This run uses the ASAP7 PDK with modified .lib files. The gates' delay, capacitance and power values were changed, so the results differ from those of the original ASAP7. The other PDK files (.lef, .gds, wire RC) are unchanged.

**src/rtl/seven_seg_reader.sv**
```systemverilog
// Decodes a glitch-filtered active-low 7-segment bus back to 4-bit digits.
// Digits go out through a 2-entry valid/ready FIFO; blank and illegal patterns are flagged.
module seven_seg_reader #(
  parameter int STABLE_CYCLES = 4,
  parameter int ERR_W         = 8
) (
  input  logic             clk,
  input  logic             reset,
  input  logic [6:0]       hex,
  output logic [3:0]       digit,
  output logic             digit_valid,
  input  logic             digit_ready,
  output logic             blank,
  output logic             err_pulse,
  output logic [ERR_W-1:0] err_count,
  output logic             overrun
);

  localparam int               CNT_W   = $clog2(STABLE_CYCLES + 1);
  localparam logic [CNT_W-1:0] CNT_MAX = CNT_W'(STABLE_CYCLES);
  localparam logic [6:0]       BLANK   = 7'b1111111;

  typedef enum logic {TRACK, HELD} state_t;

  logic [6:0]       r_hex_q;
  logic [CNT_W-1:0] r_run_cnt;
  logic [6:0]       r_settled_q;
  state_t           r_state;
  logic             r_err_pulse;
  logic [ERR_W-1:0] r_err_count;

  logic [3:0]       r_mem [2];
  logic             r_wr_ptr;
  logic             r_rd_ptr;
  logic [1:0]       r_count;
  logic             r_overrun;

  logic             w_legal;
  logic [3:0]       w_dec_digit;
  logic             w_settle;
  logic             w_is_blank;
  logic             w_push;
  logic             w_illegal_settle;
  logic             w_pop;
  logic             w_full;
  logic             w_wr_en;

  always_comb begin
    w_legal     = 1'b1;
    w_dec_digit = 4'd0;
    case (r_hex_q)
      7'b1000000: w_dec_digit = 4'd0;
      7'b1111001: w_dec_digit = 4'd1;
      7'b0100100: w_dec_digit = 4'd2;
      7'b0110000: w_dec_digit = 4'd3;
      7'b0011001: w_dec_digit = 4'd4;
      7'b0010010: w_dec_digit = 4'd5;
      7'b0000010: w_dec_digit = 4'd6;
      7'b1111000: w_dec_digit = 4'd7;
      7'b0000000: w_dec_digit = 4'd8;
      7'b0010000: w_dec_digit = 4'd9;
      default:    w_legal     = 1'b0;
    endcase
  end

  // Run length of the current sampled pattern, saturating at the settle threshold.
  always_ff @(posedge clk) begin
    if (reset) begin
      r_hex_q   <= BLANK;
      r_run_cnt <= '0;
    end else begin
      r_hex_q <= hex;
      if (hex != r_hex_q)
        r_run_cnt <= CNT_W'(1);
      else if (r_run_cnt != CNT_MAX)
        r_run_cnt <= r_run_cnt + CNT_W'(1);
    end
  end

  assign w_is_blank       = (r_hex_q == BLANK);
  assign w_settle         = (r_state == TRACK) && (r_run_cnt == CNT_MAX) && (r_hex_q != r_settled_q);
  assign w_push           = w_settle && w_legal;
  assign w_illegal_settle = w_settle && !w_legal && !w_is_blank;

  always_ff @(posedge clk) begin
    if (reset) begin
      r_state     <= TRACK;
      r_settled_q <= BLANK;
      r_err_pulse <= 1'b0;
      r_err_count <= '0;
    end else begin
      r_err_pulse <= 1'b0;
      case (r_state)
        TRACK: begin
          if (w_settle) begin
            r_settled_q <= r_hex_q;
            r_state     <= HELD;
            if (w_illegal_settle) begin
              r_err_pulse <= 1'b1;
              if (r_err_count != {ERR_W{1'b1}})
                r_err_count <= r_err_count + ERR_W'(1);
            end
          end
        end
        default: r_state <= TRACK;
      endcase
    end
  end

  // A full FIFO still accepts a push when the head is popped on the same edge.
  assign w_pop   = (r_count != 2'd0) && digit_ready;
  assign w_full  = (r_count == 2'd2);
  assign w_wr_en = w_push && (!w_full || w_pop);

  always_ff @(posedge clk) begin
    if (reset) begin
      r_wr_ptr  <= 1'b0;
      r_rd_ptr  <= 1'b0;
      r_count   <= 2'd0;
      r_overrun <= 1'b0;
    end else begin
      if (w_wr_en)
        r_wr_ptr <= ~r_wr_ptr;
      if (w_pop)
        r_rd_ptr <= ~r_rd_ptr;
      case ({w_wr_en, w_pop})
        2'b10:   r_count <= r_count + 2'd1;
        2'b01:   r_count <= r_count - 2'd1;
        default: r_count <= r_count;
      endcase
      if (w_push && w_full && !w_pop)
        r_overrun <= 1'b1;
    end
  end

  generate
    for (genvar gi = 0; gi < 2; gi++) begin : g_mem
      always_ff @(posedge clk) begin
        if (reset)
          r_mem[gi] <= 4'd0;
        else if (w_wr_en && (r_wr_ptr == 1'(gi)))
          r_mem[gi] <= w_dec_digit;
      end
    end
  endgenerate

  assign digit       = r_mem[r_rd_ptr];
  assign digit_valid = (r_count != 2'd0);
  assign blank       = (r_settled_q == BLANK);
  assign err_pulse   = r_err_pulse;
  assign err_count   = r_err_count;
  assign overrun     = r_overrun;

endmodule

```
**config.mk**
```make
export PLATFORM = asap7
export DESIGN_NAME = seven_seg_reader
export DESIGN_NICKNAME = d
export VERILOG_FILES = /design/src/rtl/seven_seg_reader.sv
export SDC_FILE = /design/constraint.sdc
export NUM_CORES = 1
export LEC_CHECK = 0
export ABC_AREA = 1
export BC_NLDM_LIB_FILES = /design/modified/asap7sc7p5t_AO_RVT_FF_nldm_211120.lib /design/modified/asap7sc7p5t_INVBUF_RVT_FF_nldm_220122.lib /design/modified/asap7sc7p5t_OA_RVT_FF_nldm_211120.lib /design/modified/asap7sc7p5t_SIMPLE_RVT_FF_nldm_211120.lib /design/modified/asap7sc7p5t_SEQ_RVT_FF_nldm_220123.lib
export CELL_PAD_IN_SITES_DETAIL_PLACEMENT = 0
export CELL_PAD_IN_SITES_GLOBAL_PLACEMENT = 1
export CORE_MARGIN = 1
export CORE_UTILIZATION = 54
export CORNER = BC
export CTS_BUF_LIST = BUFx4_ASAP7_75t_R BUFx8_ASAP7_75t_R BUFx16f_ASAP7_75t_R
export CTS_CLUSTER_SIZE = 12
export DETAILED_ROUTE_END_ITERATION = 6
export DONT_BUFFER_PORTS = 1
export GPL_TIMING_DRIVEN = 0
export PLACE_DENSITY_LB_ADDON = 0.1
export SYNTH_ARGS = -nofsm -noshare
export SYNTH_HDL_FRONTEND = slang
export SYNTH_SLANG_ARGS = --single-unit
```
**constraint.sdc**
```tcl
# times in ps, capacitances in fF
create_clock -name clk -period 470 [get_ports clk]
set_input_delay 70.5 -clock clk [delete_from_list [all_inputs] [get_ports clk]]
set_output_delay 70.5 -clock clk [all_outputs]
set_load 2 [all_outputs]
```
**asap7_excerpts/config.mk**
```make
# Excerpt of asap7/config.mk
# The design's config.mk overrides what is set with ?=.
export DONT_USE_CELLS          = *x1p*_ASAP7* *xp*_ASAP7*
export DONT_USE_CELLS          += SDF* ICG*
export PLACE_DENSITY ?= 0.60
export MIN_ROUTING_LAYER       ?= M2
export MIN_CLK_ROUTING_LAYER   ?= M4
export MAX_ROUTING_LAYER       ?= M7
```
**asap7_excerpts/tech.lef**
```lef
# Excerpt of asap7/lef/asap7_tech_1x_201209.lef
LAYER M2
  TYPE ROUTING ;
  DIRECTION HORIZONTAL ;
  WIDTH 0.018 ;
  PITCH 0.045 0.036 ;
END M2
LAYER M3
  TYPE ROUTING ;
  DIRECTION VERTICAL ;
  PITCH 0.036 ;
  WIDTH 0.018 ;
END M3
LAYER M4
  TYPE ROUTING ;
  DIRECTION HORIZONTAL ;
  PITCH 0.048 ;
  WIDTH 0.024 ;
END M4
LAYER M5
  TYPE ROUTING ;
  DIRECTION VERTICAL ;
  PITCH 0.048 ;
  WIDTH 0.024 ;
END M5
LAYER M6
  TYPE ROUTING ;
  DIRECTION HORIZONTAL ;
  PITCH 0.064 ;
  WIDTH 0.032 ;
END M6
LAYER M7
  TYPE ROUTING ;
  DIRECTION VERTICAL ;
  PITCH 0.064 ;
  WIDTH 0.032 ;
  TYPE ROUTING ;
  DIRECTION VERTICAL ;
END M7
# Excerpt of asap7/lef/asap7sc7p5t_28_R_1x_220121a.lef
SITE asap7sc7p5t
  CLASS CORE ;
  SIZE 0.054 BY 0.270 ;
END asap7sc7p5t
```
**asap7_excerpts/setRC.tcl**
```tcl
# Excerpt of asap7/setRC.tcl
# kohm/um and fF/um, for estimates until the routed wires are extracted.
set_layer_rc -layer M2 -resistance 4.62311E-02 -capacitance 1.84542E-01
set_layer_rc -layer M3 -resistance 3.63251E-02 -capacitance 1.53955E-01
set_layer_rc -layer M4 -resistance 2.03083E-02 -capacitance 1.89434E-01
set_layer_rc -layer M5 -resistance 1.93005E-02 -capacitance 1.71593E-01
set_layer_rc -layer M6 -resistance 1.18619E-02 -capacitance 1.76146E-01
set_layer_rc -layer M7 -resistance 1.25311E-02 -capacitance 1.47030E-01
set_wire_rc -signal -resistance 3.23151E-02 -capacitance 1.73323E-01
set_wire_rc -clock -resistance 5.13971E-02 -capacitance 1.44549E-01
```
**asap7_excerpts/modified/cells.lib**
```liberty
/* modified .lib: these are not the original PDK's values */
/* An excerpt, not the whole library; the values are the modified ones that the flow read. Cells:
   for some kinds of gate, the type with the most instances after synthesis of run 1. Some cells of
   the worst setup path after synthesis of run 1 are included. Some of that path's arcs have their
   delay table, with only the index points near the path's slews and loads. Further tables are
   examples, with their first few index points only. Units and nominal conditions, the same in each
   file, are given once. Other cells, attributes and tables are omitted. */
/* /design/modified/asap7sc7p5t_AO_RVT_FF_nldm_211120.lib (modified) */
library (asap7sc7p5t_AO_RVT_FF_nldm_211120) {
  delay_model : table_lookup;
  capacitive_load_unit (1,ff);
  leakage_power_unit : "1pW";
  time_unit : "1ps";
  voltage_unit : "1V";
  input_threshold_pct_fall : 50;
  input_threshold_pct_rise : 50;
  nom_voltage : 0.77;
  output_threshold_pct_fall : 50;
  output_threshold_pct_rise : 50;
  slew_lower_threshold_pct_fall : 10;
  slew_lower_threshold_pct_rise : 10;
  slew_upper_threshold_pct_fall : 90;
  slew_upper_threshold_pct_rise : 90;
  lu_table_template (delay_template_7x7_x1) {
    variable_1 : input_net_transition;
    variable_2 : total_output_net_capacitance;
  }
  cell (AO21x1_ASAP7_75t_R) {
    area : 0.08748;
    leakage_power () {
      value : 78.7345;
    }
    pin (Y) {
      direction : output;
      function : "(A1 * A2) + (B)";
    }
    pin (A1) {
      direction : input;
      capacitance : 0.514607;
    }
    pin (A2) {
      direction : input;
      capacitance : 0.526364;
    }
    pin (B) {
      direction : input;
      capacitance : 0.526604;
    }
  }
  cell (AOI21x1_ASAP7_75t_R) {
    area : 0.11664;
    pin (Y) {
      direction : output;
      function : "(!A1 * !B) + (!A2 * !B)";
      timing () {
        related_pin : "A2";
        timing_sense : negative_unate;
        timing_type : combinational;
        cell_rise (delay_template_7x7_x1) {
          index_1 ("10, 20, 40, 80");
          index_2 ("2.88, 5.76, 11.52, 23.04");
          values ( \
            "22.8337, 34.4532, 57.7491, 104.078", \
            "26.653, 38.3874, 61.6494, 107.954", \
            "32.564, 45.6704, 69.3145, 115.405", \
            "41.6051, 57.2828, 83.8612, 131.192" \
          );
        }
      }
    }
    pin (A1) {
      direction : input;
      capacitance : 1.02903;
    }
    pin (A2) {
      direction : input;
      capacitance : 0.904509;
    }
    pin (B) {
      direction : input;
      capacitance : 1.03054;
    }
  }
}
/* /design/modified/asap7sc7p5t_INVBUF_RVT_FF_nldm_220122.lib (modified) */
library (asap7sc7p5t_INVBUF_RVT_FF_nldm_211120) {
  lu_table_template (delay_template_7x7_x1) {
    variable_1 : input_net_transition;
    variable_2 : total_output_net_capacitance;
  }
  cell (BUFx2_ASAP7_75t_R) {
    area : 0.0729;
    leakage_power () {
      value : 71.3225;
    }
    pin (Y) {
      direction : output;
      function : "A";
      timing () {
        related_pin : "A";
        timing_sense : positive_unate;
        timing_type : combinational;
        cell_rise (delay_template_7x7_x1) {
          index_1 ("5, 10, 20");
          index_2 ("1.44, 2.88");
          values ( \
            "12.448, 14.6914", \
            "13.9437, 16.1814", \
            "16.5945, 18.8182" \
          );
        }
      }
    }
    pin (A) {
      direction : input;
      capacitance : 0.709762;
    }
  }
  cell (INVx1_ASAP7_75t_R) {
    area : 0.04374;
    leakage_power () {
      value : 22.179;
    }
    pin (Y) {
      direction : output;
      function : "!A";
    }
    pin (A) {
      direction : input;
      capacitance : 0.806785;
    }
  }
  cell (INVx6_ASAP7_75t_R) {
    area : 0.11664;
    pin (Y) {
      direction : output;
      function : "!A";
      timing () {
        related_pin : "A";
        timing_sense : negative_unate;
        timing_type : combinational;
        cell_rise (delay_template_7x7_x1) {
          index_1 ("20, 40, 80, 160");
          index_2 ("5.76, 11.52");
          values ( \
            "16.2938, 22.4684", \
            "21.5711, 29.8223", \
            "28.8939, 39.9704", \
            "39.5247, 54.085" \
          );
        }
      }
    }
    pin (A) {
      direction : input;
      capacitance : 4.56251;
    }
  }
}
/* /design/modified/asap7sc7p5t_OA_RVT_FF_nldm_211120.lib (modified) */
library (asap7sc7p5t_OA_RVT_FF_nldm_211120) {
  lu_table_template (delay_template_7x7_x1) {
    variable_1 : input_net_transition;
    variable_2 : total_output_net_capacitance;
  }
  cell (OA21x2_ASAP7_75t_R) {
    area : 0.10206;
    pin (Y) {
      direction : output;
      function : "(A1 * B) + (A2 * B)";
      timing () {
        related_pin : "A1";
        timing_sense : positive_unate;
        timing_type : combinational;
        cell_rise (delay_template_7x7_x1) {
          index_1 ("80, 160, 320");
          index_2 ("1.44, 2.88");
          values ( \
            "54.3958, 59.2012", \
            "67.2831, 72.4861", \
            "83.5329, 89.4938" \
          );
        }
      }
    }
    pin (A1) {
      direction : input;
      capacitance : 0.704927;
    }
    pin (A2) {
      direction : input;
      capacitance : 0.739279;
    }
    pin (B) {
      direction : input;
      capacitance : 0.725406;
    }
  }
  cell (OAI21x1_ASAP7_75t_R) {
    area : 0.11664;
    leakage_power () {
      value : 65.018;
    }
    pin (Y) {
      direction : output;
      function : "(!A1 * !A2) + (!B)";
    }
    pin (A1) {
      direction : input;
      capacitance : 1.4127;
    }
    pin (A2) {
      direction : input;
      capacitance : 1.22997;
    }
    pin (B) {
      direction : input;
      capacitance : 1.57193;
    }
  }
}
/* /design/modified/asap7sc7p5t_SIMPLE_RVT_FF_nldm_211120.lib (modified) */
library (asap7sc7p5t_SIMPLE_RVT_FF_nldm_250407) {
  lu_table_template (delay_template_7x7) {
    variable_1 : input_net_transition;
    variable_2 : total_output_net_capacitance;
  }
  power_lut_template (power_template_7x7) {
    variable_1 : input_transition_time;
    variable_2 : total_output_net_capacitance;
  }
  cell (AND2x4_ASAP7_75t_R) {
    area : 0.1458;
    pin (Y) {
      direction : output;
      function : "(A * B)";
      timing () {
        related_pin : "A";
        timing_sense : positive_unate;
        timing_type : combinational;
        cell_rise (delay_template_7x7) {
          index_1 ("5, 10, 20");
          index_2 ("2.88, 5.76");
          values ( \
            "15.0086, 17.6571", \
            "16.0418, 18.6908", \
            "17.8455, 20.51" \
          );
        }
      }
    }
    pin (A) {
      direction : input;
      capacitance : 1.37651;
    }
    pin (B) {
      direction : input;
      capacitance : 1.32651;
    }
  }
  cell (AND3x1_ASAP7_75t_R) {
    area : 0.08748;
    cell_leakage_power : 70.9305;
    leakage_power () {
      value : 70.9305;
    }
    pin (Y) {
      direction : output;
      function : "(A * B * C)";
    }
    pin (A) {
      direction : input;
      capacitance : 0.797053;
    }
    pin (B) {
      direction : input;
      capacitance : 0.747185;
    }
    pin (C) {
      direction : input;
      capacitance : 0.787409;
    }
  }
  cell (NAND2x1_ASAP7_75t_R) {
    area : 0.08748;
    cell_leakage_power : 67.181;
    leakage_power () {
      value : 67.181;
    }
    pin (Y) {
      direction : output;
      function : "(!A) + (!B)";
      timing () {
        related_pin : "B";
        timing_sense : negative_unate;
        timing_type : combinational;
        cell_fall (delay_template_7x7) {
          index_1 ("10, 20, 40, 80");
          index_2 ("1.44, 2.88, 5.76");
          values ( \
            "9.81716, 13.501, 20.6362", \
            "12.1496, 16.865, 24.3699", \
            "14.979, 21.2164, 30.9497", \
            "17.9452, 26.3111, 39.3308" \
          );
        }
      }
      internal_power () {
        related_pin : "B";
        rise_power (power_template_7x7) {
          index_1 ("5, 10");
          index_2 ("0.72, 1.44, 2.88");
          values ( \
            "0.160575, 0.17556, 0.189272", \
            "0.146454, 0.159455, 0.174578" \
          );
        }
      }
    }
    pin (A) {
      direction : input;
      capacitance : 1.11135;
    }
    pin (B) {
      direction : input;
      capacitance : 1.11297;
    }
  }
  cell (NOR2x1_ASAP7_75t_R) {
    area : 0.08748;
    cell_leakage_power : 35.3221;
    leakage_power () {
      value : 35.3221;
    }
    pin (Y) {
      direction : output;
      function : "(!A * !B)";
      timing () {
        related_pin : "B";
        timing_sense : negative_unate;
        timing_type : combinational;
        cell_rise (delay_template_7x7) {
          index_1 ("10, 20, 40");
          index_2 ("0.72, 1.44");
          values ( \
            "12.4963, 16.0312", \
            "15.5019, 20.2342", \
            "19.5286, 25.6799" \
          );
        }
      }
    }
    pin (A) {
      direction : input;
      capacitance : 1.10033;
    }
    pin (B) {
      direction : input;
      capacitance : 1.11523;
    }
  }
  cell (OR2x2_ASAP7_75t_R) {
    area : 0.08748;
    cell_leakage_power : 88.6432;
    leakage_power () {
      value : 88.6432;
    }
    pin (Y) {
      direction : output;
      function : "(A) + (B)";
      timing () {
        related_pin : "A";
        timing_sense : positive_unate;
        timing_type : combinational;
        cell_rise (delay_template_7x7) {
          index_1 ("5, 10, 20");
          index_2 ("1.44, 2.88");
          values ( \
            "18.426, 21.4643", \
            "20.4393, 23.4697", \
            "24.2338, 27.2642" \
          );
        }
      }
    }
    pin (A) {
      direction : input;
      capacitance : 0.585601;
    }
    pin (B) {
      direction : input;
      capacitance : 0.583483;
    }
  }
  cell (XNOR2x2_ASAP7_75t_R) {
    area : 0.16038;
    cell_leakage_power : 118.861;
    leakage_power () {
      value : 118.861;
    }
    pin (Y) {
      direction : output;
      function : "(A * B) + (!A * !B)";
      timing () {
        related_pin : "A";
        timing_sense : non_unate;
        timing_type : combinational;
        cell_rise (delay_template_7x7) {
          index_1 ("5, 10");
          index_2 ("1.44, 2.88, 5.76");
          values ( \
            "24.8824, 27.6032, 32.4882", \
            "26.2688, 28.9962, 33.8762" \
          );
        }
      }
      internal_power () {
        related_pin : "B";
        rise_power (power_template_7x7) {
          index_1 ("5, 10");
          index_2 ("1.44, 2.88");
          values ( \
            "1.0122, 1.02817", \
            "1.00253, 1.01754" \
          );
        }
      }
    }
    pin (A) {
      direction : input;
      capacitance : 1.04977;
    }
    pin (B) {
      direction : input;
      capacitance : 0.98391;
    }
  }
}
/* /design/modified/asap7sc7p5t_SEQ_RVT_FF_nldm_220123.lib (modified) */
library (asap7sc7p5t_SEQ_RVT_FF_nldm_220123) {
  lu_table_template (delay_template_7x7) {
    variable_1 : input_net_transition;
    variable_2 : total_output_net_capacitance;
  }
  power_lut_template (passive_power_template_7x1) {
    variable_1 : input_transition_time;
  }
  cell (DFFHQNx1_ASAP7_75t_R) {
    area : 0.2916;
    leakage_power () {
      value : 131.107;
    }
    pin (QN) {
      direction : output;
      function : "IQN";
      timing () {
        related_pin : "CLK";
        timing_sense : non_unate;
        timing_type : rising_edge;
        cell_fall (delay_template_7x7) {
          index_1 ("5, 10");
          index_2 ("5.76, 11.52, 23.04");
          values ( \
            "54.9638, 71.0714, 100.782", \
            "56.6299, 72.7214, 102.45" \
          );
        }
      }
    }
    pin (CLK) {
      direction : input;
      capacitance : 0.54811;
      internal_power () {
        when : "(!D * !QN)";
        fall_power (passive_power_template_7x1) {
          index_1 ("5, 10, 20");
          values ( \
            "0.576651, 0.571996, 0.567854" \
          );
        }
      }
    }
    pin (D) {
      direction : input;
      capacitance : 0.652417;
    }
    ff (IQN,IQNN) {
      clocked_on : "CLK";
      next_state : "!D";
    }
  }
}
```
Results with the modified .lib:
==> Word-level counts from Yosys, hierarchy flattened <==
Memory sizes are Yosys's and may differ from the RTL's. A register that Yosys moved wholly into a read port is not among the register bits.
Index checks and enable logic that the tools add are counted.
{ "word_totals": {"memories": 1, "ram_bits": 8, "out_inout_bits": 16, "word_cells": 86, "reg_bits": 32} }
{ "op_classes": {"eq_ne": 19, "n_addsub": 4, "n_reduce_logical": 26, "muxes": 19, "bitwise": 6} }
{ "mem_list": {"columns": ["name", "words", "word_bits", "rd", "rd_clocked_by_memory_dff", "write_ports", "line_no", "text"], "rows": [
  ["r_mem", 2, 4, 1, 1, 2, "32", "logic [3:0] r_mem [2];"]
]} }
{ "ops": {"columns": ["cell", "count"], "rows": [
  ["case mux 4 bit (9 select lines)", 1],
  ["equality test 7 bit (second input constant)", 5],
  ["equality test 7 x 5 -> 1 bit (second input constant)", 3],
  ["two-way mux 1 bit", 15],
  ["equality test 7 x 6 -> 1 bit (second input constant)", 2],
  ["!= test 7 bit", 2],
  ["logical AND 1 bit", 11],
  ["OR reduction 10 bit", 1],
  ["adder 8 x 1 -> 8 bit (second input constant)", 1],
  ["two-way mux 4 bit", 2],
  ["!= test 8 bit (second input constant)", 1],
  ["equality test 7 x 2 -> 1 bit (second input constant)", 1],
  ["logical NOT 7 bit", 1],
  ["nonzero test 2 bit", 3],
  ["equality test 2 bit (second input constant)", 2],
  ["logical NOT 1 bit", 4],
  ["NOT 1 bit", 4],
  ["case mux 2 bit (2 select lines)", 1],
  ["AND reduction 4 bit", 1],
  ["OR reduction 2 bit", 2],
  ["adder 3 x 1 -> 3 bit (second input constant)", 1],
  ["equality test 3 bit (second input constant)", 1],
  ["!= test 3 bit (second input constant)", 1],
  ["OR reduction 3 bit", 1],
  ["6 further kinds", 7]
]} }

==> Logic depth before layout (Yosys ltp) <==
Gate-level depths: netlist of run 1.
{ "logic_depth": {"word_depth": 10, "ltp_mapped": 11, "depth_no_buf": 11} }

==> Least setup slack after synthesis of run 1 <==
Ideal clock, no wire load.
{ "synth_path": {"kind": "register to register", "startpoint": "register r_hex_q[3]", "endpoint": "register r_count[1]", "n_path_buf": 0, "t_arrival_ps": 299.4, "slack_ps": 154.4, "t_required_ps": 453.7, "stages_incl_launch_ff": 10, "period_less_slack_ps": 315.6, "setup_time_ps": 16.3, "path_cell_list": "DFFHQNx1 -> INVx6 -> NAND2x2 -> NOR2x1 -> NAND2x1 -> NAND2x2 -> NOR2x2 -> AOI21x1 -> OA21x2 -> AND2x4"} }
{ "synth_between": {"elab_chain_len": 7, "word_cells_on_any_way": 20, "classes_between": "eq/ne (12); mux (2); reduce/logical (6)"} }
{ "synth_lines": {"columns": ["item", "line_no", "text"], "rows": [
  ["from (decl)", "25", "logic [6:0] r_hex_q;"],
  ["from (signal assigned)", "69", "r_hex_q <= BLANK;"],
  ["from (signal assigned)", "72", "r_hex_q <= hex;"],
  ["equality test 7 x 5 -> 1 bit (tied with other cells)", "51", "case (r_hex_q)"],
  ["OR reduction 10 bit (no line)", null, null],
  ["two-way mux 1 bit", "51", null],
  ["logical AND 1 bit (*)", "82", "assign w_push = w_settle && w_legal;"],
  ["logical AND 1 bit (*)", "113", "assign w_wr_en = w_push && (!w_full || w_pop);"],
  ["equality test 2 x 1 -> 1 bit or equality test 2 bit (tied branches)", "126", "case ({w_wr_en, w_pop})"],
  ["case mux 2 bit (2 select lines) or nonzero test 2 bit (tied branches)", null, null],
  ["to (signal assigned)", "127", "2'b10: r_count <= r_count + 2'd1;"],
  ["to (signal assigned)", "128", "2'b01: r_count <= r_count - 2'd1;"],
  ["to (signal assigned)", "129", "default: r_count <= r_count;"],
  ["to (decl)", "35", "logic [1:0] r_count;"]
]} }
Mark *: on every way between the ends. The rest lies on a longest branch, timed or not.
A chain may end at the register's enable or synchronous reset.

==> Final worst setup path of run 1 <==
Same ends and word-level chain as after synthesis.

==> Cells and area after synthesis of run 1, for the excerpt's cell types <==
{ "synth_cells_by_type": {"columns": ["lib_cell", "count", "total_area_um2"], "rows": [
  ["DFFHQNx1", 41, 11.956],
  ["NAND2x1", 36, 3.149],
  ["INVx1", 30, 1.312],
  ["AND3x1", 17, 1.487],
  ["AO21x1", 16, 1.400],
  ["XNOR2x2", 14, 2.245],
  ["AOI21x1", 11, 1.283],
  ["NOR2x1", 10, 0.875],
  ["OAI21x1", 7, 0.816],
  ["OR2x2", 7, 0.612],
  ["OA21x2", 6, 0.612],
  ["BUFx2", 4, 0.292],
  ["AND2x4", 2, 0.292],
  ["INVx6", 1, 0.117],
  ["other types (17)", 72, 9.842],
  ["total", 274, 36.290]
]} }

==> Cell delays on the worst setup path before layout of run 1 <==
Ideal clock, no wire load.
{ "synth_path_start": {"kind": "register to register", "launch_clock_arrival_ps": 0.0} }
{ "synth_path_arcs": {"columns": ["lib_cell", "arc", "edges", "in_slew_ps", "fanout", "output_load_fF", "cell_delay_ps"], "rows": [
  ["DFFHQNx1", "CLK to QN", "rise to fall", 0.0, 6, 9.35, 63.4],
  ["INVx6", "A to Y", "fall to rise", 59.7, 6, 6.47, 26.4],
  ["NAND2x2", "B to Y", "rise to fall", 32.4, 1, 1.11, 9.7],
  ["NOR2x1", "B to Y", "fall to rise", 13.5, 1, 1.11, 15.7],
  ["NAND2x1", "B to Y", "rise to fall", 20.2, 1, 2.29, 15.0],
  ["NAND2x2", "B to Y", "fall to rise", 19.7, 2, 2.77, 15.4],
  ["NOR2x2", "B to Y", "rise to fall", 20.3, 4, 3.50, 21.3],
  ["AOI21x1", "A2 to Y", "fall to rise", 31.4, 7, 9.89, 59.4],
  ["OA21x2", "A1 to Y", "rise to rise", 100.3, 1, 1.38, 57.4],
  ["AND2x4", "A to Y", "rise to rise", 19.8, 1, 0.65, 15.8]
]} }
{ "synth_path_end": {"t_arrival_ps": 299.4, "t_required_ps": 453.7, "slack_ps": 154.4} }

Results with the modified .lib:
==> results.md, run 1 <==
* Run status: finished clean
* Area leader, netlist: DFFHQNx1
* First-pass GRT wire length at 891 um
* Top-count cell post-synth: DFFHQNx1
* Final wirelength at 533 um
* Crit Path Category: register to register
* Multi-input logic area at 21.9 um^2
* Top post-synthesis cells by count: DFFHQNx1 (41), NAND2x1 (36), INVx1 (30)
* Hold Path Class: primary input to register
* Crit path launch type: register
* RSZ-0062 raised after global routing: no
* Routed len/inst at 1.56 um
* Drt first pass iters at 2
* Synth Cell Area at 36.3 um^2
* Filler instances at 391
* Max Slew Vio Count at 0
* GP Congestion at 0.520
* Drt first-iter violations at 24
* Gr ovfl total at 0
* Leak at 22.9 nW
* Setup WS pre-CTS at 132 ps
* Fmax at 2.99 GHz
* Final net count at 291
* Num rows at 30
* Peak supply drop at 1670 uV
* Crit path required time at 505 ps
* Max cap viols at 0
* Asr flop ratio synth at 0%
* Arr. time, crit path at 369 ps
* Register area at 12.0 um^2
* CTS tree: done
* Unique cell type count in the Yosys netlist at 31
* Effective utilization at floorplan at 54.9%
* Post-synth top area share at 32.9%
* Post-route worst setup slack at 136 ps
* Via/cell ratio at 6.11
* Gr usage total at 6.86%
* Via count at 2,089
* DIE AREA at 104 um^2
* Fin crit share at 71.1%
* Synth Net Count at 284
* Post-Syn Instances at 274
* YS warnings at 1
* Max-slew headroom at 65.5%
* Vias in the first global route at 1,999
* Clk_skew at 3.15 ps
* Core region area at 66.0 um^2
* Clock sink count at 41
* CP max FO at 7
* Worst slew pin tran at 110 ps
* Residual DRC at 0
* Top post-synthesis cells by area: DFFHQNx1 (33%), NAND3x1 (12%), NAND2x1 (8.7%)
* CTS Buffer Depth at 2
* Largest net degree at the start of global routing at 14
* Post-CTS resize count at 0
* Post-CTS Setup Bufs at 0
* Syn avg cell area at 0.132 um^2
* Clock Latency Late Sink at 42 ps
* Sequential-to-total area share from yosys stat at 32.9%
* Setup crit end kind: register
* Hold slack at 31.0 ps
* Ys flop type: DFFHQNx1
* Total negative slack at 0 ps
* Synth-to-layout area growth at 6.79%
* Die Height at 10.2 um
* Hold-fix buffers, CTS at 0
* PD cells at 5120 nW/um^2
* Final ANT Viol Nets at 0
* Final hold violations at 0
* Flops & latches, synth at 41
* Root buffer cell: BUFx4
* Fraction of layout instances using a drive strength above 1 at 28.0%
* H-tree depth at 2
* Die W at 10.2 um
* Port bufs at 0
* Crit path time final at 334 ps
* Final setup vio count at 0
* I/O pin cnt at 26
* Diode count at 0
* CTS clk-pin slew, worst paths at 20 ps
* Dpl hpwl at 417 um
* CTS Buf Count at 5
layout make-up:
class	count	area share [%]
clock buffer	5	1.32
tap	60	4.51
multi-input combinational	190	56.5
clock inverter	3	0.527
buffer	8	1.88
sequential	41	30.9
inverter	35	4.36
power by group:
group | switching (W) | internal [W] | total [W]
clock | 0.0000492 | 0.0000211 | 0.0000704
combinational | 0.0000114 | 0.00000979 | 0.0000212
sequential | 0.00000322 | 0.000104 | 0.000107
per-stage QoR:
stage               utilization, %  instance area [um^2]  total power [W]  instances
floorplan                        -                  36.3         0.000130        274
global placement              57.6                  38.0         0.000132        334
detailed placement            57.6                  38.0         0.000132        334
CTS                           58.7                  38.8         0.000200        342
global route                  58.7                  38.8         0.000203        342
finish                        58.7                  38.8         0.000198        342
final timing paths:
check | from | end | slack [ps] | cells after the start
max | r_hex_q[3] | r_count[1] | 136 | 9
min reg2reg | overrun | overrun | 45 | 1
min | hex[6] | r_hex_q[6] | 31 | 1
max reg2reg | r_hex_q[3] | r_count[1] | 136 | 9
per-layer routing:
layer / routed length (um) / track usage [%] / vias up
M2: 213 / 15.0 / 1096
M1: - / - / 899
M4: 41 / 2.62 / 18
M7: 0 / 0 / -
M6: 0 / 0 / 0
M5: 18 / 1.89 / 0
M3: 258 / 13.8 / 76
flip-flops by register name, summed over array words and instances (netlist names), named ones only:
name	cells
r_count	2
r_rd_ptr	1
err_pulse	1
r_run_cnt	3
r_state	1
r_settled_q	7
r_wr_ptr	1
err_count	8
r_hex_q	7
r_mem	8
overrun	1
kinds of logic (layout without fill, tap and decap cells):
logic type,Yosys count,after routing,share of synthesized area [%]
buf+inv,43,51,6.67
xor+xnor,22,22,9.72
compound gates,41,41,11.7
simple gates,127,127,38.9
flops,41,41,32.9
cell usage in the layout, fill, tap and decap left out, types with 8 or more instances in the layout:
cell type,synthesis,layout
AOI21x1,11,11
XNOR2x2,14,14
XOR2x2,8,8
NAND2x1,36,36
DFFHQNx1,41,41
NOR2x1,10,10
INVx1,30,30
AO21x1,16,16
AND2x2,11,11
NAND3x1,27,27
AND3x1,17,17
worst max-delay path: stages, from the launching register on:
cell	delay, ps
DFFHQNx1	73
INVx6	30
NAND2x2	10
NOR2x1	17
NAND2x1	16
NAND2x2	16
NOR2x2	22
AOI21x1	62
OA21x2	59
AND2x4	16
No activity file was read; power rests on OpenSTA's default activity.
==> run 2, diff against run 1 <==
--- a/config.mk
+++ b/config.mk
@@ -5,12 +5,12 @@
 export SDC_FILE = /design/constraint.sdc
 export NUM_CORES = 1
 export LEC_CHECK = 0
-export ABC_AREA = 1
+export ABC_AREA = 0
 export BC_NLDM_LIB_FILES = /design/modified/asap7sc7p5t_AO_RVT_FF_nldm_211120.lib /design/modified/asap7sc7p5t_INVBUF_RVT_FF_nldm_220122.lib /design/modified/asap7sc7p5t_OA_RVT_FF_nldm_211120.lib /design/modified/asap7sc7p5t_SIMPLE_RVT_FF_nldm_211120.lib /design/modified/asap7sc7p5t_SEQ_RVT_FF_nldm_220123.lib
 export CELL_PAD_IN_SITES_DETAIL_PLACEMENT = 0
 export CELL_PAD_IN_SITES_GLOBAL_PLACEMENT = 1
 export CORE_MARGIN = 1
-export CORE_UTILIZATION = 54
+export CORE_UTILIZATION = 45
 export CORNER = BC
 export CTS_BUF_LIST = BUFx4_ASAP7_75t_R BUFx8_ASAP7_75t_R BUFx16f_ASAP7_75t_R
 export CTS_CLUSTER_SIZE = 12
==> constraint.sdc (replaced) <==
# times in ps, capacitances in fF
create_clock -name clk -period 300 [get_ports clk]
set_input_delay 45 -clock clk [delete_from_list [all_inputs] [get_ports clk]]
set_output_delay 45 -clock clk [all_outputs]
set_load 2 [all_outputs]
Results with the modified .lib:
==> results.md, run 2 <==
* Crit path time final at 305 ps (-29.7 ps)
* Clock Latency Late Sink at 42 ps (about the same)
* Final wirelength at 599 um (+12%)
* Total negative slack at -14.3 ps (-14.3 ps)
* Most frequent cells in the layout: DFFHQNx1 (40), INVx1 (35), NAND2x1 (23), BUFx3 (21), OA21x2 (17)
* Die W at 10.7 um (+5.3%)
* Util after Layout at 52.2% (-6.5 points)
* Routed len/inst at 1.66 um (+6.5%)
* Top post-synthesis cells by area: DFFHQNx1 (35%), NAND2x1 (5.9%), XNOR2x2 (5.6%)
* Fin crit share at 102% (+30 points)
* Max Slew Vio Count at 0 (unchanged)
* Drt first pass iters at 3 (+1)
* Post-route worst setup slack at -4.52 ps (-140 ps)
* Gr usage total at 6.64% (-0.22 points)
* Largest family of logic cells by synthesized area: simple AND/OR/NAND/NOR gates
* Clock sink count at 41 (unchanged)
* Fmax at 3.28 GHz (+9.8%)
* Max cap viols at 0 (unchanged)
* Asr flop ratio synth at 0% (unchanged)
* Hold slack at 6.34 ps (-24.6 ps)
* Run status: finished with violations
* M3 WL at 297 um (+15%)
* XOR/XNOR share of the synthesized area at 7.55% (-2.2 points)
* PD cells at 8330 nW/um^2 (+63%)
* Peak supply drop at 2570 uV (+54%)
* Hold-fix buffers, CTS at 0 (unchanged)
* Root buffer cell: BUFx4
* Area leader, netlist: DFFHQNx1
* Residual DRC at 0 (unchanged)
* Routed M2 length at 248 um (+16%)
* Via count at 2,344 (+12%)
* Synth Net Count at 279 (-1.8%)
* Diode count at 0 (unchanged)
* Flops & latches, synth at 41 (unchanged)
* Num rows at 32 (+6.7%)
* Unique cell type count in the Yosys netlist at 33 (+6.5%)
* Largest net degree at the start of global routing at 13 (-1)
* CTS tree: done
* H-tree depth at 2 (unchanged)
* Via/cell ratio at 6.49 (+6.3%)
* Dpl hpwl at 433 um (+3.7%)
* Vias in the first global route at 2,158 (+8.0%)
* Post-Syn Instances at 269 (-1.8%)
* Worst slew pin tran at 74.6 ps (-35.9 ps)
* Top-count cell post-synth: DFFHQNx1
* Syn avg cell area at 0.128 um^2 (-3.5%)
* CP max FO at 6 (-1)
* Sequential-to-total area share from yosys stat at 34.8% (+1.8 points)
* First-pass GRT wire length at 969 um (+8.8%)
* Hold Path Class: primary input to register
* Failing checks: negative setup slack
* Post-synthesis adder-cell area fraction at 0% (unchanged)
* CTS Buffer Depth at 2 (unchanged)
* Drt first-iter violations at 73 (+200%)
* Crit path launch type: register
* Synth-to-layout area growth at 14.1%
* GP Congestion at 0.549 (+5.6%)
* Final ANT Viol Nets at 0 (unchanged)
* Crit Path Category: register to register
* CTS Buf Count at 5 (unchanged)
* M4 WL post-DR at 35 um (-15%)
* Top post-synthesis cells by count: DFFHQNx1 (41), INVx1 (37), NAND2x1 (23)
* Gr ovfl total at 0 (unchanged)
* Synth Cell Area at 34.4 um^2 (-5.3%)
* I/O pin cnt at 26 (unchanged)
* Placed Instance Area at 36.2 um^2 (-4.8%)
* Simple-gate share of the synthesized area at 26.3% (-13 points)
* Die Height at 10.7 um (+5.3%)
* Clk_skew at 2.60 ps (-0.550 ps)
* Setup crit end kind: register
* Ys flop type: DFFHQNx1
* Final Cell Area at 39.2 um^2 (+1.2%)
* Leading cell type in the layout, fill and taps excluded: DFFHQNx1
* Crit path required time at 339 ps (-165 ps)
* Fraction of layout instances using a drive strength above 1 at 37.4% (+9.4 points)
* Max layer used: M5
* Final Power at 0.000327 W (+65%)
* Core region area at 75.1 um^2 (+14%)
* Arr. time, crit path at 344 ps (-25 ps)
* YS warnings at 1 (unchanged)
* Complex-gate fraction of the synthesized area at 21.4% (+9.7 points)
* Max-slew headroom at 76.7% (+11 points)
* Effective utilization at floorplan at 45.7% (-9.2 points)
* Final hold violations at 0 (unchanged)
* Final net count at 306 (+5.2%)
* Port bufs at 0 (unchanged)
* CTS clk-pin slew, worst paths at 18 ps (-2 ps)
* Leak at 23.1 nW (+0.59%)
* Final setup vio count at 5 (+5)
* RSZ-0062 raised after global routing: yes
* Post-synth top area share at 34.8% (+1.8 points)
* DIE AREA at 115 um^2 (+11%)
[run 2: final timing paths]
kind             endpoint  cells after the start  slack, ps    startpoint
max           r_mem[0][1]                      8         -5    r_hex_q[4]
min            r_hex_q[6]                      1          6        hex[6]
max reg2reg   r_mem[0][1]                      8         -5    r_hex_q[4]
min reg2reg  err_count[7]                      1         52  err_count[7]
[run 2: critical path, stage by stage, from the launching register on]
cell and delay [ps]:
DFFHQNx1 44, BUFx6f 18, OR3x1 30, OR4x1 37, OA21x2 39, AO31x2 34
BUFx3 19, OR4x1 31, OA211x2 49
[run 2: power by group]
group / total (W) / leakage, nW / internal, W / switching [W]
Clock: 0.000125 / 0.584 / 0.0000526 / 0.0000727
Sequential: 0.000165 / 5.49 / 0.000163 / 0.00000178
Combinational: 0.0000369 / 17.0 / 0.0000178 / 0.0000190
Total: 0.000327 / 23.1 / 0.000233 / 0.0000936
[run 2: layout make-up]
class,count,area [um^2]
fillers,435,35.9
multi-input cells,173,19.1
flip-flops and latches,41,12.0
plain buffers,18,1.88
well taps,64,1.87
repair buffers,20,1.81
inverters,37,1.65
clock buffers,7,0.860
clock inverters,1,0.0583
[run 2: logic make-up after synthesis]
kind of cell / count (synthesis)
AO/OA/AOI/OAI: 64
XOR/XNOR: 16
buffers and inverters: 55
flip-flops: 41
AND/OR/NAND/NOR: 93
[run 2: metal layers]
metal	vias up	track usage, %
M1	970	-
M7	-	0
M2	1276	14.3
M3	79	13.9
M4	19	2.26
M5	0	1.71
M6	0	0
[run 2: timing repair]
item | in CTS | in global routing
setup endpoints to repair | 12 | 13
setup buffers | 12 | 8
pin swaps | 5 | 7
resized for setup | 2 | 6
hold endpoints to repair | 0 | 0
[run 2: per-stage QoR]
stage               worst slack, ps  std cells
floorplan                     -6.08        269
global placement              -27.4        333
detailed placement            -27.3        333
CTS                           -4.16        353
global route                  -9.68        361
finish                        -4.52        361
==> run 3, diff against run 2 <==
--- a/config.mk
+++ b/config.mk
@@ -9,6 +9,7 @@
 export BC_NLDM_LIB_FILES = /design/modified/asap7sc7p5t_AO_RVT_FF_nldm_211120.lib /design/modified/asap7sc7p5t_INVBUF_RVT_FF_nldm_220122.lib /design/modified/asap7sc7p5t_OA_RVT_FF_nldm_211120.lib /design/modified/asap7sc7p5t_SIMPLE_RVT_FF_nldm_211120.lib /design/modified/asap7sc7p5t_SEQ_RVT_FF_nldm_220123.lib
 export CELL_PAD_IN_SITES_DETAIL_PLACEMENT = 0
 export CELL_PAD_IN_SITES_GLOBAL_PLACEMENT = 1
+export CORE_ASPECT_RATIO = 0.7
 export CORE_MARGIN = 1
 export CORE_UTILIZATION = 45
 export CORNER = BC
Results with the modified .lib:
==> results.md, run 3 (synthesis results as in run 2) <==
* CTS Buffer Depth at 2 (unchanged)
* Core region area at 72.8 um^2 (-3.1%)
* HP Start: hex[4]
* DIE AREA at 116 um^2 (+0.49%)
* Port bufs at 0 (unchanged)
* Filler instances at 378 (-13%)
* Run status: finished with violations
* Final ANT Viol Nets at 0 (unchanged)
* First-pass GRT wire length at 999 um (+3.1%)
* Crit-path max cell delay at 57 ps (+8 ps)
* Crit path launch type: register
* Gr usage total at 6.72% (+0.087 points)
* Register area at 12.0 um^2 (+0.12%)
* Final hold violations at 0 (unchanged)
* Fraction of layout instances using a drive strength above 1 at 37.7% (+0.34 points)
* Max Slew Vio Count at 0 (unchanged)
* Final Power at 0.000314 W (-3.9%)
* Critical path's slowest cell: OA211x2
* Largest net degree at the start of global routing at 14 (+1)
* Effective utilization at floorplan at 47.2% (+1.5 points)
* Crit Path Category: register to register
* Worst slew pin tran at 73.8 ps (-0.780 ps)
* Placed Instance Area at 35.9 um^2 (-0.97%)
* Multi-input logic area at 19.1 um^2 (unchanged)
* Post-Place Cells at 321 (-3.6%)
* Leading cell type in the layout, fill and taps excluded: DFFHQNx1
* Peak supply drop at 2680 uV (+4.6%)
* Clock Latency Late Sink at 44 ps (+2 ps)
* Kind of cell adding the most delay to the critical path: compound AO/OA/AOI/OAI gates
* Hold slack at 5.12 ps (-1.22 ps)
* Routed len/inst at 1.84 um (+11%)
* Fmax at 3.21 GHz (-2.2%)
* PD cells at 8140 nW/um^2 (-2.3%)
* Leak at 22.8 nW (-0.99%)
* Final wirelength at 643 um (+7.3%)
* I/O pin cnt at 26 (unchanged)
* Crit path required time at 341 ps (+2 ps)
* Final Cell Area at 38.6 um^2 (-1.6%)
* Clk_skew at 4.11 ps (+1.51 ps)
* Diode count at 0 (unchanged)
* GP Congestion at 0.513 (-6.5%)
* Most frequent CP cell: BUFx3
* R2R depth at 9 (+1)
* Util after Layout at 53.0% (+0.81 points)
* Crit path time final at 311 ps (+6.79 ps)
* Failing checks: negative setup slack
* CTS clk-pin slew, worst paths at 20 ps (+2 ps)
* Arr. time, crit path at 352 ps (+8 ps)
* Die W at 12.4 um (+16%)
* Clock sink count at 41 (unchanged)
* Via count at 2,438 (+4.0%)
* Num rows at 26 (-19%)
* CP bufs+invs at 3 (+1)
* Vias in the first global route at 2,159 (+0.046%)
* Post-route worst setup slack at -11.3 ps (-6.79 ps)
* Final net count at 306 (unchanged)
* Via/cell ratio at 6.99 (+7.6%)
* Setup crit end kind: register
* Most frequent cells in the layout: DFFHQNx1 (39), INVx1 (35), NAND2x1 (23), BUFx3 (20), OA21x2 (17)
* Worst flop-to-flop path endpoint: r_mem[0][1]
* Worst R2R Start: r_hex_q[5]
* Max-slew headroom at 76.9% (+0.24 points)
* H-tree depth at 2 (unchanged)
* Hold Path Class: primary input to register
* Residual DRC at 0 (unchanged)
* Max cap viols at 0 (unchanged)
* Gr ovfl total at 0 (unchanged)
* Final setup vio count at 9 (+4)
* Dpl hpwl at 445 um (+2.9%)
* Crit-path cells: BUFx3, XNOR2x2, AND3x1, AO21x2, BUFx6f, AO31x2, BUFx3, NOR3x2, OA211x2
* Die Height at 9.31 um (-13%)
* Drt first pass iters at 2 (-1)
* R2R Setup Slk at -11 ps (-7 ps)
* CTS tree: done
* Synth-to-layout area growth at 12.3%
* Hold depth at 1 (unchanged)
* CTS Buf Count at 5 (unchanged)
* Layout Cells excl Fill at 349 (-3.3%)
* Fin crit share at 104% (+2.3 points)
* Worst Hold Path EP: r_hex_q[4]
* Root buffer cell: BUFx4
* Drt first-iter violations at 40 (-45%)
* RSZ-0062 raised after global routing: yes
* CP max FO at 9 (+3)
==> run 3: cell count changes in the layout (fill, tap and decap cells not counted), sizes merged <==
cell and change:
INV +2, BUF -2
==> run 3: where the power goes <==
group | switching [W] | internal (W)
combinational | 0.0000194 | 0.0000175
clock | 0.0000797 | 0.0000332
sequential | 0.00000172 | 0.000163
total | 0.000101 | 0.000213
==> run 3: through the flow <==
step                TNS (ps)  setup slack, ps
detailed placement      -152            -23.0
global route            -121            -18.8
CTS                    -22.8            -7.89
floorplan              -17.2            -6.08
global placement        -164            -25.4
finish                 -52.4            -11.3
==> run 3: final cells by class <==
type / instances / area share (%)
Tap cell: 52 / 3.93
Clock buffer: 5 / 1.32
Multi-Input combinational cell: 173 / 49.5
Buffer: 18 / 4.88
Sequential cell: 41 / 31.1
Inverter: 37 / 4.27
Clock inverter: 3 / 0.529
Timing Repair Buffer: 20 / 4.46
==> run 3: metal layers <==
metal / wire length, um / track usage, % / share of wire [%] / vias up
M7: 0 / 0 / 0 / -
M6: 0 / 0 / 0 / 0
M5: 11 / 1.45 / 1.7 / 0
M4: 50 / 2.59 / 7.8 / 19
M3: 272 / 11.6 / 42 / 115
M2: 308 / 17.4 / 48 / 1333
M1: - / - / - / 971
==> run 3: worst max-delay path by stage <==
stage / start / endpoint / slack (ps) / depth (start not counted)
floorplan: r_hex_q[6] / r_mem[0][1] / -6 / 8
global placement: r_hex_q[2] / r_mem[0][1] / -25 / 8
detailed placement: r_hex_q[2] / r_mem[0][1] / -23 / 8
CTS: r_hex_q[3] / r_mem[1][1] / -8 / 8
global route: r_hex_q[3] / r_mem[1][1] / -19 / 8
finish: r_hex_q[5] / r_mem[0][1] / -11 / 9
==> run 3: what timing repair did <==
item / 4_1_cts / 5_1_grt
cloned: 0 / 1
endpoints found under the setup margin: 12 / 13
hold buffers: 0 / 0
pin swaps: 4 / 9
gates resized for setup: 4 / 5
setup buffers: 16 / 4
